**src/rtl/ft60x_multichan_fifo_ctrl.sv**
```systemverilog
// ft60x_multichan_fifo_ctrl: FT600/FT601 245 sync-FIFO bus master with round-robin TX channels and an RX skid FIFO
module ft60x_multichan_fifo_ctrl #(
  parameter int data_width_p = 32,
  parameter int num_chan_p = 4,
  parameter int max_burst_p = 64,
  parameter int rx_fifo_els_p = 4,
  localparam int tag_width_lp = (num_chan_p > 1) ? $clog2(num_chan_p) : 1,
  localparam int be_width_lp = data_width_p / 8
) (
  input  logic                               clk_i,
  input  logic                               reset_n_i,
  input  logic                               txe_n_i,
  input  logic                               rxf_n_i,
  output logic                               wr_n_o,
  output logic                               rd_n_o,
  output logic                               oe_n_o,
  output logic                               siwu_n_o,
  output logic [data_width_p-1:0]            data_o,
  output logic [be_width_lp-1:0]             be_o,
  output logic                               data_oe_o,
  input  logic [data_width_p-1:0]            data_i,
  input  logic [be_width_lp-1:0]             be_i,
  input  logic [num_chan_p*data_width_p-1:0] tx_data_i,
  input  logic [num_chan_p-1:0]              tx_v_i,
  output logic [num_chan_p-1:0]              tx_yumi_o,
  output logic [tag_width_lp-1:0]            tx_tag_o,
  output logic [data_width_p-1:0]            rx_data_o,
  output logic [be_width_lp-1:0]             rx_be_o,
  output logic                               rx_v_o,
  input  logic                               rx_ready_i
);
  localparam int cnt_w_lp = $clog2(max_burst_p + 1);
  localparam int addr_w_lp = $clog2(rx_fifo_els_p);
  typedef enum logic [2:0] {IDLE, TX, RX_OE, RX, RX_END} state_e;
  state_e state, state_n;
  logic [tag_width_lp-1:0] tag, tag_n, ptr, ptr_n, pick, nxt;
  logic [cnt_w_lp-1:0] cnt, cnt_n, cnt_inc;
  logic [data_width_p-1:0] data_n;
  logic [data_width_p-1:0] tx_word [num_chan_p];
  logic [data_width_p+be_width_lp-1:0] mem [rx_fifo_els_p];
  logic [addr_w_lp:0] wp, rp, free;
  logic last_rx, last_rx_n, full, full_n;
  logic wr_n_n, rd_n_n, oe_n_n, data_oe_n;
  logic xfer, hold, load, stop, push, pop, tx_pend, rx_pend;
  int free_after;
  assign siwu_n_o = 1'b1;
  assign tx_tag_o = tag;
  assign xfer = !wr_n_o && !txe_n_i;
  assign hold = full && !xfer;
  assign push = !rd_n_o && !oe_n_o && !rxf_n_i;
  assign pop = rx_v_o && rx_ready_i;
  assign free = (addr_w_lp+1)'(rx_fifo_els_p) - (wp - rp);
  assign free_after = int'(free) + int'(pop) - int'(push);
  assign cnt_inc = cnt + cnt_w_lp'(xfer) + cnt_w_lp'(push);
  // A held word only ever belongs to the current tag, so it counts as pending on its own
  assign tx_pend = !txe_n_i && (full || |tx_v_i);
  assign rx_pend = !rxf_n_i && free >= (addr_w_lp+1)'(3);
  assign nxt = (tag == tag_width_lp'(num_chan_p - 1)) ? '0 : tag + 1'b1;
  assign tx_yumi_o = load ? num_chan_p'(1) << tag : '0;
  assign rx_v_o = wp != rp;
  assign {rx_be_o, rx_data_o} = mem[rp[addr_w_lp-1:0]];
  always_comb begin
    pick = ptr;
    for (int i = 0; i < num_chan_p; i++) tx_word[i] = tx_data_i[i*data_width_p +: data_width_p];
    for (int i = num_chan_p - 1; i >= 0; i--) if (tx_v_i[i]) pick = tag_width_lp'(i);
    for (int i = num_chan_p - 1; i >= 0; i--) if (tx_v_i[i] && i >= int'(ptr)) pick = tag_width_lp'(i);
  end
  always_comb begin
    state_n = state;
    tag_n = tag;
    ptr_n = ptr;
    last_rx_n = last_rx;
    full_n = full;
    cnt_n = cnt_inc;
    data_n = data_o;
    wr_n_n = 1'b1;
    rd_n_n = 1'b1;
    oe_n_n = oe_n_o;
    data_oe_n = 1'b0;
    load = 1'b0;
    stop = 1'b0;
    unique case (state)
      IDLE: begin
        cnt_n = '0;
        if (tx_pend && (!rx_pend || last_rx)) begin
          state_n = TX;
          tag_n = full ? tag : pick;
          last_rx_n = 1'b0;
        end else if (rx_pend) begin
          state_n = RX_OE;
          oe_n_n = 1'b0;
          last_rx_n = 1'b1;
        end
      end
      TX: begin
        load = !txe_n_i && !hold && tx_v_i[tag] && cnt_inc < cnt_w_lp'(max_burst_p);
        stop = txe_n_i || cnt_inc == cnt_w_lp'(max_burst_p) || !(hold || load);
        full_n = hold || load;
        data_n = load ? tx_word[tag] : data_o;
        wr_n_n = stop;
        data_oe_n = !stop;
        if (stop) begin
          state_n = IDLE;
          ptr_n = hold ? tag : nxt;
        end
      end
      RX_OE: begin
        state_n = RX;
        rd_n_n = 1'b0;
      end
      // Exit leaves at least two free slots so nothing in flight can overflow
      RX: begin
        stop = rxf_n_i || free_after <= 2 || cnt_inc == cnt_w_lp'(max_burst_p);
        rd_n_n = stop;
        state_n = stop ? RX_END : RX;
      end
      default: begin
        oe_n_n = 1'b1;
        state_n = IDLE;
      end
    endcase
  end
  always_ff @(posedge clk_i or negedge reset_n_i)
    if (!reset_n_i) begin
      state <= IDLE;
      tag <= '0;
      ptr <= '0;
      last_rx <= 1'b1;
      full <= 1'b0;
      cnt <= '0;
      data_o <= '0;
      be_o <= '0;
      wr_n_o <= 1'b1;
      rd_n_o <= 1'b1;
      oe_n_o <= 1'b1;
      data_oe_o <= 1'b0;
      wp <= '0;
      rp <= '0;
    end else begin
      state <= state_n;
      tag <= tag_n;
      ptr <= ptr_n;
      last_rx <= last_rx_n;
      full <= full_n;
      cnt <= cnt_n;
      data_o <= data_n;
      be_o <= '1;
      wr_n_o <= wr_n_n;
      rd_n_o <= rd_n_n;
      oe_n_o <= oe_n_n;
      data_oe_o <= data_oe_n;
      wp <= wp + (addr_w_lp+1)'(push);
      rp <= rp + (addr_w_lp+1)'(pop);
    end
  always_ff @(posedge clk_i)
    if (push) mem[wp[addr_w_lp-1:0]] <= {be_i, data_i};
endmodule

```
**config.mk**
```make
export PLATFORM = ihp-sg13g2
export DESIGN_NAME = ft60x_multichan_fifo_ctrl
export DESIGN_NICKNAME = d
export VERILOG_FILES = /design/src/rtl/ft60x_multichan_fifo_ctrl.sv
export SDC_FILE = /design/constraint.sdc
export NUM_CORES = 1
export LEC_CHECK = 0
export BUFFER_PORTS_ARGS = -buffer_cell sg13g2_buf_2
export CORE_ASPECT_RATIO = 1.2
export CORE_UTILIZATION = 40
export CTS_CLUSTER_DIAMETER = 150
export DETAILED_ROUTE_END_ITERATION = 12
export PLACE_DENSITY = 0.63
export SKIP_CTS_REPAIR_TIMING = 1
export SYNTH_ARGS = -nofsm -noshare
export SYNTH_HDL_FRONTEND = slang
export SYNTH_SLANG_ARGS = --single-unit
```
**constraint.sdc**
```tcl
create_clock -name clk_i -period 3.76 [get_ports clk_i]
set_input_delay 0.564 -clock clk_i [delete_from_list [all_inputs] [get_ports clk_i]]
set_output_delay 0.564 -clock clk_i [all_outputs]
set_load 0.01 [all_outputs]
```
Yosys cells after proc, flatten, opt, wreduce, memory -nomap -nowiden. Memories as Yosys holds them, arrays and structs flattened. Index checks and enable logic that the tools add are counted.

Add/subtract/negate cells: 9. Order comparisons: 8. Eq/ne operators: 10. Shift operators: 1. Muxes and demuxes: 32. Bitwise logic cells: 3. Reductions and logical operators: 41.

Operator list (number): $bmux W32 S2 (1); $mux W32 (2); $mux W2 (9); $add A7 B1 Y7 (2); $logic_and A1 B1 Y1 (14); $mux W3 (4); $pmux W3 S4 (1); $logic_not A1 Y1 (10); $mux W1 (10); $reduce_and A2 Y1 (4); $eq A7 B7 Y1 const B (1); $logic_or A1 B1 Y1 (7); $lt A7 B7 Y1 const B (1); $mux W7 (1); $add A3 B1 Y3 (2); $eq A3 B2 Y1 const B (2); $ne A2 B2 Y1 const B (3); $reduce_and A3 Y1 (2); $le A5 B3 Y1 const B (1); $sub A4 B1 Y5 (1); $add A3 B1 Y4 (1); $ge A1 B2 Y1 const A (2); $mux W4 (1); $pmux W1 S2 (2); other kinds (19) (20).

Register bits: 59. RAM bits: 144. Bits of input ports: 173. Output and inout port bits: 84. Word-level logic and storage cells: 119. Memories: 1.

Memory list: mem (depth 4, bits a word 36, read ports 1, clocked after Yosys merged registers in 0, write ports 1, RTL line 40) `logic [data_width_p+be_width_lp-1:0] mem [rx_fifo_els_p];`.

Depth between registers and ports, before layout. Gate-level depths: netlist (run 1).

Depth in word-level cells: 13. Mapped depth: 10. Mapped depth without buffers: 7.

Worst setup path after synthesis (run 1). OpenSTA, ideal clock, no wires.

Path type: input to output. From: input port txe_n_i. To: output port tx_yumi_o[0]. Data arrival time: 1.711 ns. Data required time: 3.196 ns. Path slack: 1.485 ns. Cell stages on the path: 10. Path buffers: 3. Cells stage by stage: nand2b_2 > buf_8 > o21ai_1 > nand3_1 > xnor2_1 > nand2_2 > nor4_2 > buf_8 > buf_16 > and3_1.

Longest elaborated chain between the ends: 10. Elaborated cells on any way between the ends: 13. Classes of those cells: 2 x add/sub; 1 x order compare; 2 x mux; 8 x reduce/logical.

RTL lines: start: declaration (RTL line 12) `input logic txe_n_i,`; $logic_not A1 Y1 * (RTL line 48, 96); branches (longest 6 deep; another with $add A7 B1 Y7); $logic_and A1 B1 Y1 * (RTL line 96) `load = !txe_n_i && !hold && tx_v_i[tag] && cnt_inc < cnt_w_lp'(max_burst_p);`; $mux W1 * (RTL line 82) `unique case (state)`; $mux W4 * (RTL line 59) `assign tx_yumi_o = load ? num_chan_p'(1) << tag : '0;`; end: declaration (RTL line 25) `output logic [num_chan_p-1:0] tx_yumi_o,`.

Mark *: on every way between the ends.

Worst setup path in the final report (run 1).
From: input port rxf_n_i. To: output port tx_yumi_o[1].

Longest elaborated chain between the ends: 7.

RTL lines: start: declaration (RTL line 13) `input logic rxf_n_i,`; $logic_not A1 Y1 (RTL line 50) `assign push = !rd_n_o && !oe_n_o && !rxf_n_i;`; $logic_and A1 B1 Y1 (RTL line 50); $add A7 B1 Y7 (RTL line 54) `assign cnt_inc = cnt + cnt_w_lp'(xfer) + cnt_w_lp'(push);`; $lt A7 B7 Y1 (RTL line 96); $logic_and A1 B1 Y1 (RTL line 96); $mux W1 (RTL line 82); $mux W4 (RTL line 59).

No other way between the ends.

==> summary.md, run 1 <==
| Metric | Value |
|---|---|
| H-tree levels | `2` |
| Post-Place Cell Area | `between 20000 and 25000 um^2` |
| Area delta synth->final | `26.2%` |
| Die width | `228 um` |
| Tap cells | `0` |
| Max-fanout violation count | `0` |
| Relative slew margins | `71.1%` |
| Crit Path Class | `input port to primary output` |
| HP Start | `wp[2]` |
| Compound-gate portion of the synthesized area | `1.71%` |
| WL per Instance | `about 32 um` |
| Most common cell after layout, fill and taps aside | `buf_2` |
| Layer with the highest usage | `Metal2` |
| Max Slew Vio Count | `0` |
| Max Cap Viol | `0` |
| CP Launch Type | `input port` |
| Grt ovf | `0` |
| GRT Total Usage | `under 10%` |
| Hold crit path type | `flop to flop` |
| Reg-to-reg slack, setup | `1.39 ns` |
| Die H | `between 200 and 300 um` |
| Routed vias/inst | `5.72` |
| Clk buf depth | `3` |
| Metal3 Usage GRT | `roughly an eighth` |
| I/O pin count | `approximately 260` |
| Vias in the first global route | `approximately 7200` |
| Grt Metal4 use | `less than 1%` |
| Setup TNS | `0 ns` |
| Register area share after synthesis | `55.7%` |
| Total CTS buffers | `31` |
| Max Freq | `374 MHz` |
| Final WL | `about 36 mm` |
| Mux contribution to synthesized area | `between 30% and 40%` |
| Synth warn | `1` |
| Syn Inst Count | `roughly 650` |
| Drt drc | `0` |
| # rows | `60` |
| Layout cell share with drive strength beyond 1 | `approximately 27%` |
| Status | `finished clean` |
| Clk sinks | `203` |
| Unrepaired setup endpoints after global routing | `false` |
| P_leak | `1480 nW` |
| Worst slew pin tran | `0.726 ns` |
| Simple-gate share of the synthesized area | `4.31%` |
| FF-to-FF Start | `rd_n_o` |
| Synth Cell Area | `~18000 um^2` |
| Clock Skews | `0.00490 ns` |
| Yosys reg bits | `~200` |
| Grt Metal2 use | `17.6%` |
| Reg2reg path depth | `10` |
| Nets | `roughly 1300` |
| First-pass GRT wire length | `roughly 53 mm` |
| Hold Path Depth | `1` |
| Placed cell count | `between 1000 and 1500` |
| DR vias | `about 6300` |
| Worst vdd ir | `approximately 4.2 mV` |
| Crit. End Element | `primary output` |
| Initial DRT Pass Iterations | `4` |
| Post-DP HPWL | `28.2 mm` |
| CP Max Fanout | `8` |
| Largest family of logic cells by synthesized area | `multiplexers` |
| CTS tree | `done` |
| Antenna violations before repair | `0` |
| Post-Syn Area per Cell | `~27 um^2` |
| Initial cell density of the core | `~41%` |
| Pin count of the biggest net entering global routing | `9` |
| Hold slack | `roughly 0.28 ns` |
| Data required, critical path | `roughly 3.2 ns` |
| Commonest cells after routing, fill and taps aside | `buf_2, dfrbpq_1, mux2_1, tiehi, mux4_1` |
| Gpl congestion | `roughly 0.64` |
| Clock Latency Late Sink | `0.30 ns` |
| Core Region | `43700 um^2` |
| IO buf count | `255` |
| Layout Cells excl Fill | `approximately 1100` |
| Die ar. | `slightly above 60000 um^2` |
| Top_reg_cell synth | `dfrbpq_1` |
| Design Area, Final | `approximately 23000 um^2` |
| Fillcell total | `2333` |
| N_diodes | `0` |
| Total power per unit cell area | `400 nW/um^2` |
| Fin util | `51.6%` |
| WP data arrival | `around 2.1 ns` |
| Total power | `about 9 mW` |
| Post-synthesis xor/xnor area fraction | `between 1.5 and 2%` |
| Min Tclk post-route | `~2.7 ns` |
| Fin crit share | `71.1%` |
| Min-Delay Endpoint | `wp[2]` |
| Clock Tree Root | `buf_8` |
| Clock-pin slew on the worst setup and hold paths | `approximately 0.030 ns` |
| DR iter-0 viols | `about 230` |
| Antenna-violating nets left | `0` |
| R2r endpoint | `data_o[23]` |
| Netlist cell types | `37` |
| Final setup vio count | `0` |
| Final Hold Fails | `0` |
| Final worst slack | `1.09 ns` |
| Placement Setup Slack | `roughly 0.9 ns` |
## worst max-delay path by stage
stage	to	depth (start not counted)	startpoint
global placement	data_o[21]	11	rxf_n_i
floorplan	tx_yumi_o[0]	10	txe_n_i
CTS	tx_yumi_o[1]	9	rxf_n_i
finish	tx_yumi_o[1]	9	rxf_n_i
global route	tx_yumi_o[1]	9	rxf_n_i
detailed placement	data_o[23]	11	rxf_n_i
## flip-flops by register name (all words and copies together) (netlist names)
signal	cells
be_o	1
cnt	7
data_o	32
data_oe_o	1
full	1
last_rx	1
mem	144
oe_n_o	1
ptr	2
rd_n_o	1
rp	3
state	3
tx_tag_o	2
wp	3
wr_n_o	1
## cell usage after synthesis (all sizes together), types with 4 or more instances
master	n	share of area [%]
dfrbpq	203	56
mux2	179	18
mux4	69	15
buf	55	3.3
nor2	25	1.0
inv	14	0.43
xnor2	13	1.1
a21oi	11	0.56
nor3	10	0.55
nand2	8	0.35
nand2b	8	0.44
and2	7	0.37
o21ai	7	0.36
xor2	7	0.57
nand3	5	0.25
a21o	4	0.28
a221oi	4	0.33
and3	4	0.28
nand4	4	0.24
nor2b	4	0.20
## kinds of logic (layout without fill, tap and decap cells)
kind of cell | count (synthesis) | count (layout)
flip-flops | 203 | 203
buffers and inverters | 69 | 365
AND/OR/NAND/NOR | 83 | 83
XOR/XNOR | 20 | 20
other | 1 | 146
multiplexers | 248 | 248
AO/OA/AOI/OAI | 29 | 29
## layer usage
metal,up-vias,routed length (um)
Metal5,-,62
Metal3,28,16300
Metal2,2836,19100
Metal4,4,122
Metal1,3390,-
## critical path, stage by stage
cell	delay (ns)
buf_2	0.07
nand3b_1	0.21
o21ai_1	0.24
nand3_1	0.16
xnor2_1	0.15
nand2_2	0.08
nor4_2	0.33
and3_1	0.22
buf_2	0.09
## power breakdown
| group | internal (mW) | total, mW | switching (mW) |
|---|---|---|---|
| logic | 1.62 | 2.63 | 1.00 |
| clock network | 1.21 | 1.83 | 0.618 |
| registers | 4.21 | 4.55 | 0.344 |
| total | 7.04 | 9.01 | 1.97 |
## final cells by class
class                   instances  area [um^2]  share of cell area, %
repair buffers                317         2780                   12.3
multi-input cells             380         7240                   32.1
flip-flops and latches        203         9940                   44.1
clock buffers                  34         1430                   6.36
inverters                      14         76.2                  0.338
tie cells                     146         1060                   4.70
(Power assumes the default switching activity.)
==> run 2: changes to the inputs <==
Settings changed: PLACE_DENSITY 0.63 to 0.66.
Clock period 3.76 ns to 2.2 ns, I/O delays scaled along.
==> run 2 against run 1 <==
Routed wire length is 2.6% lower; combinational power is 72% higher; critical endpoint is now tx_yumi_o[2]; die area stayed put.
==> summary.md, run 2 (same netlist as run 1, synthesis figures left out) <==
| Metric | Value |
|---|---|
| Layout cell share with drive strength beyond 1 | `between 20 and 30%` |
| Max-fanout violation count | `0` |
| Storage cell area | `roughly 10000 um^2` |
| CP Launch Type | `flop` |
| Reg power frac | `roughly half` |
| Gpl congestion | `between 0.6 and 0.7` |
| First-pass GRT wire length | `52.0 mm` |
| WP data arrival | `around 1.6 ns` |
| Data required, critical path | `1.87 ns` |
| Clock power frac | `20.3%` |
| Fin crit share | `88.4%` |
| Worst slew pin tran | `0.579 ns` |
| Total power per unit cell area | `between 600 and 700 nW/um^2` |
| DR iter-0 viols | `171` |
| Fillcell total | `~2300` |
| Max Freq | `514 MHz` |
| # rows | `60` |
| Routed vias/inst | `approximately 5.6` |
| N_diodes | `0` |
| Min Tclk post-route | `1.94 ns` |
| Area delta synth->final | `27.1%` |
| Internal cell power | `approximately 12 mW` |
| Clock-pin slew on the worst setup and hold paths | `0.03 ns` |
| Placement Setup Slack | `between 0.1 and 0.15 ns` |
| Clk sinks | `203` |
| Combinational power share | `between 20% and 30%` |
| Crit Path Class | `flop to primary output` |
| Commonest cells after routing, fill and taps aside | `buf_2, dfrbpq_1, mux2_1, tiehi, mux4_1` |
| Clock Skews | `0.00523 ns` |
| H-tree levels | `2` |
| Final worst slack | `about 0.26 ns` |
| GRT Total Usage | `approximately 7.4%` |
| I/O pin count | `~260` |
| Worst vdd ir | `a little under 6 mV` |
| WL per Instance | `~31 um` |
| Die ar. | `about 60000 um^2` |
| Fin util | `52.0%` |
| Die H | `between 200 and 300 um` |
| Status | `finished clean` |
| Antenna violations before repair | `0` |
| Total CTS buffers | `31` |
| Pin count of the biggest net entering global routing | `9` |
| Antenna-violating nets left | `0` |
| IO buf count | `about 260` |
| Setup TNS | `0 ns` |
| Nets | `1279` |
| Metal3 Usage GRT | `12.9%` |
| Switching power | `roughly 3.4 mW` |
| Net Sw Frac | `between 20% and 30%` |
| Crit. End Element | `primary output` |
| Clk buf depth | `3` |
| Tap cells | `0` |
| Final Hold Fails | `0` |
| Drt drc | `0` |
| Die width | `about 230 um` |
| Final setup vio count | `0` |
| Layer with the highest usage | `Metal2` |
| Vias in the first global route | `between 7000 and 8000` |
| Hold crit path type | `input port to flop` |
| Relative slew margins | `roughly 77%` |
| Area occupied by multi-input gates | `just over 7000 um^2` |
| Grt Metal4 use | `0%` |
| Unrepaired setup endpoints after global routing | `false` |
| Post-DP HPWL | `around 28 mm` |
| Placed cell count | `roughly 1100` |
| Clock Tree Root | `buf_8` |
| CTS tree | `done` |
| Initial DRT Pass Iterations | `4` |
| P_leak | `1480 nW` |
| DR vias | `about 6200` |
| CP Max Fanout | `6` |
| Core Region | `~44000 um^2` |
| Grt ovf | `0` |
| Most common cell after layout, fill and taps aside | `buf_2` |
| Initial cell density of the core | `about two fifths` |
| Final WL | `around 35 mm` |
| Max Slew Vio Count | `0` |
| Grt Metal2 use | `between 15 and 20%` |
| Layout Cells excl Fill | `1107` |
| Largest register FFs | `144` |
| Clock Latency Late Sink | `around 0.30 ns` |
| Max Cap Viol | `0` |
[run 2: metal layers]
| metal | wire length, um | up-vias |
|---|---|---|
| Metal1 | - | 3414 |
| Metal2 | 17900 | 2804 |
| Metal3 | 16600 | 12 |
| Metal4 | 110 | 0 |
| Metal5 | 0 | - |
[run 2: final timing paths]
| kind | depth (start not counted) | startpoint | to | slack [ns] |
|---|---|---|---|---|
| worst max register to register | 11 | oe_n_o | data_o[17] | 0.44 |
| worst min-delay path | 2 | data_i[1] | mem[2][1] | 0.25 |
| worst min register to register | 1 | rp[2] | rp[2] | 0.29 |
| max in group asynchronous | 4 | reset_n_i | last_rx | 1.34 |
| min in group asynchronous | 1 | reset_n_i | data_o[30] | 0.26 |
| worst max-delay path | 9 | oe_n_o | tx_yumi_o[2] | 0.26 |
[run 2: power by group through the flow]
stage | registers (mW) | logic [mW] | clock network (mW)
3_5_place_dp | 7.82 | 4.56 | 0
5_1_grt | 7.90 | 4.86 | 3.32
3_3_place_gp | 7.80 | 4.53 | 0
4_1_cts | 7.78 | 4.58 | 3.18
2_1_floorplan | 7.63 | 3.29 | 0
6_report | 7.76 | 4.52 | 3.14
[run 2: worst max-delay path, stage by stage (launching register included)]
cell and delay (ns):
dfrbpq_1 0.19, nand3b_1 0.15, o21ai_1 0.15, nand3_1 0.14, xnor2_1 0.14, nand2_2 0.08
nor4_2 0.12, buf_2 0.13, and3_1 0.13, buf_2 0.09
[run 2: through the flow]
stage               hold slack [ns]  cell area [um^2]  total power, mW
global route                  0.209             22700             16.1
finish                        0.248             22700             15.4
global placement              0.278             21200             12.3
floorplan                     0.264             18900             10.9
CTS                           0.218             22700             15.5
detailed placement            0.283             21200             12.4
[run 2: area by class of cell]
class	instances	share of cell area, %
inverters	14	0.336
flip-flops and latches	203	43.8
tie cells	146	4.67
repair buffers	330	12.9
clock buffers	34	6.32
multi-input cells	380	31.9
==> run 3: changes to the inputs <==
Settings changed: RECOVER_POWER set to 100.
==> run 3 against run 2 <==
Hold slack worse by 0.00089 ns; combinational power is 4% lower; clock power hardly changed; sequential power hardly changed; cell count stayed put; register-to-register slack worse by 0.16 ns; cell area is 0.95% lower; flip-flop and latch count stayed put; global-route usage stayed put; critical path type unchanged; highest routed layer unchanged.
==> summary.md, run 3 (same netlist as run 1, synthesis figures left out) <==
| Metric | Value |
|---|---|
| Clock Latency Late Sink | `0.30 ns` |
| Max Cap Viol | `0` |
| Reg power frac | `between 50 and 60%` |
| Final worst slack | `0.217 ns` |
| Final WL | `roughly 35 mm` |
| Relative slew margins | `77.8%` |
| Net Sw Frac | `between 20% and 30%` |
| Post-DP HPWL | `~28 mm` |
| Drt drc | `0` |
| Combinational power share | `between 20% and 30%` |
| DR vias | `roughly 6200` |
| # rows | `60` |
| Largest register FFs | `between 100 and 150` |
| Clk sinks | `around 200` |
| Placement Setup Slack | `0.121 ns` |
| Clock power frac | `between 20 and 25%` |
| Final setup vio count | `0` |
| H-tree levels | `2` |
| Die H | `266 um` |
| Hold crit path type | `input port to flop` |
| N_diodes | `0` |
| Vias in the first global route | `between 7000 and 8000` |
| Max Slew Vio Count | `0` |
| Core Region | `43700 um^2` |
| Pin count of the biggest net entering global routing | `9` |
| Clock Skews | `approximately 0.0068 ns` |
| P_leak | `roughly 1500 nW` |
| Crit Path Class | `flop to primary output` |
| Data required, critical path | `around 1.9 ns` |
| Post-Place Cell Area | `21200 um^2` |
| Crit. End Element | `primary output` |
| Internal cell power | `between 10 and 15 mW` |
| Clk buf depth | `3` |
| Reg-to-reg slack, setup | `0.28 ns` |
| Setup TNS | `0 ns` |
| Gpl congestion | `~0.64` |
| Design Area, Final | `around 22000 um^2` |
| Switching power | `around 3.3 mW` |
| Total power | `between 15 and 20 mW` |
| Initial cell density of the core | `about two fifths` |
| Commonest cells after routing, fill and taps aside | `dfrbpq_1, mux2_1, buf_2, buf_1, tiehi` |
| WP data arrival | `around 1.7 ns` |
| Nets | `between 1000 and 1500` |
| Antenna-violating nets left | `0` |
| Max Freq | `just over 500 MHz` |
| Max-fanout violation count | `0` |
| Worst vdd ir | `~5.6 mV` |
| Clock-pin slew on the worst setup and hold paths | `approximately 0.03 ns` |
| Fin crit share | `about nine tenths` |
| Die ar. | `~61000 um^2` |
| Status | `finished clean` |
| First-pass GRT wire length | `52.0 mm` |
| Most common cell after layout, fill and taps aside | `dfrbpq_1` |
| Total power per unit cell area | `slightly below 700 nW/um^2` |
| Min Tclk post-route | `between 1.5 and 2 ns` |
| Layout cell share with drive strength beyond 1 | `about a fifth` |
| IO buf count | `255` |
| Hold slack | `around 0.25 ns` |
| WL per Instance | `31.2 um` |
| CTS tree | `done` |
| Routed vias/inst | `5.64` |
| I/O pin count | `about 260` |
| Unrepaired setup endpoints after global routing | `false` |
| Initial DRT Pass Iterations | `4` |
| Area delta synth->final | `25.8%` |
| Clock Tree Root | `buf_8` |
| DR iter-0 viols | `between 150 and 200` |
| Grt ovf | `0` |
| Tap cells | `0` |
| Die width | `228 um` |
| Total CTS buffers | `31` |
| GRT Total Usage | `7.36%` |
| Worst slew pin tran | `roughly 0.56 ns` |
| Final Hold Fails | `0` |
| CP Max Fanout | `8` |
| Antenna violations before repair | `0` |
| CP Launch Type | `flop` |
run 3: area by class of cell:
type	count	area, um^2
repair buffers	330	2730
multi-input cells	380	7230
fillers	2337	21200
tie cells	146	1060
flip-flops and latches	203	9940
inverters	14	76.2
clock buffers	34	1430
run 3: worst paths after layout:
path	start	end	cells past startpoint
max in group asynchronous	reset_n_i	last_rx	4
min reg2reg	rp[2]	rp[2]	1
min in group asynchronous	reset_n_i	data_o[30]	1
max	rp[0]	rx_data_o[30]	4
min	data_i[1]	mem[3][1]	2
max reg2reg	oe_n_o	data_o[17]	11
run 3: per-stage QoR:
step / util, % / cells
final: 51.5 / 1107
after CTS: 51.9 / 1104
after global placement: 48.6 / 1070
after detailed placement: 48.6 / 1070
after floorplan: - / 798
after global routing: 51.5 / 1107
run 3: routing by layer:
metal | up-vias | wire length (um) | global-route usage, %
Metal1 | 3416 | - | -
Metal2 | 2804 | 17900 | 16.9
Metal3 | 21 | 16600 | 12.9
Metal4 | 0 | 108 | 0
Metal5 | - | 0 | 0
run 3: power groups by stage:
stage | Combinational, mW | Sequential [mW] | Clock (mW)
after floorplan | 3.29 | 7.63 | 0
after global placement | 4.53 | 7.80 | 0
after detailed placement | 4.56 | 7.82 | 0
after CTS | 4.58 | 7.78 | 3.18
after global routing | 4.68 | 7.90 | 3.32
final | 4.34 | 7.76 | 3.14
run 3: critical path, cell delays in order (launching register included):
cell and delay (ns):
dfrbpq_1 0.21, buf_1 0.27, buf_1 0.43, mux4_1 0.35, buf_1 0.10
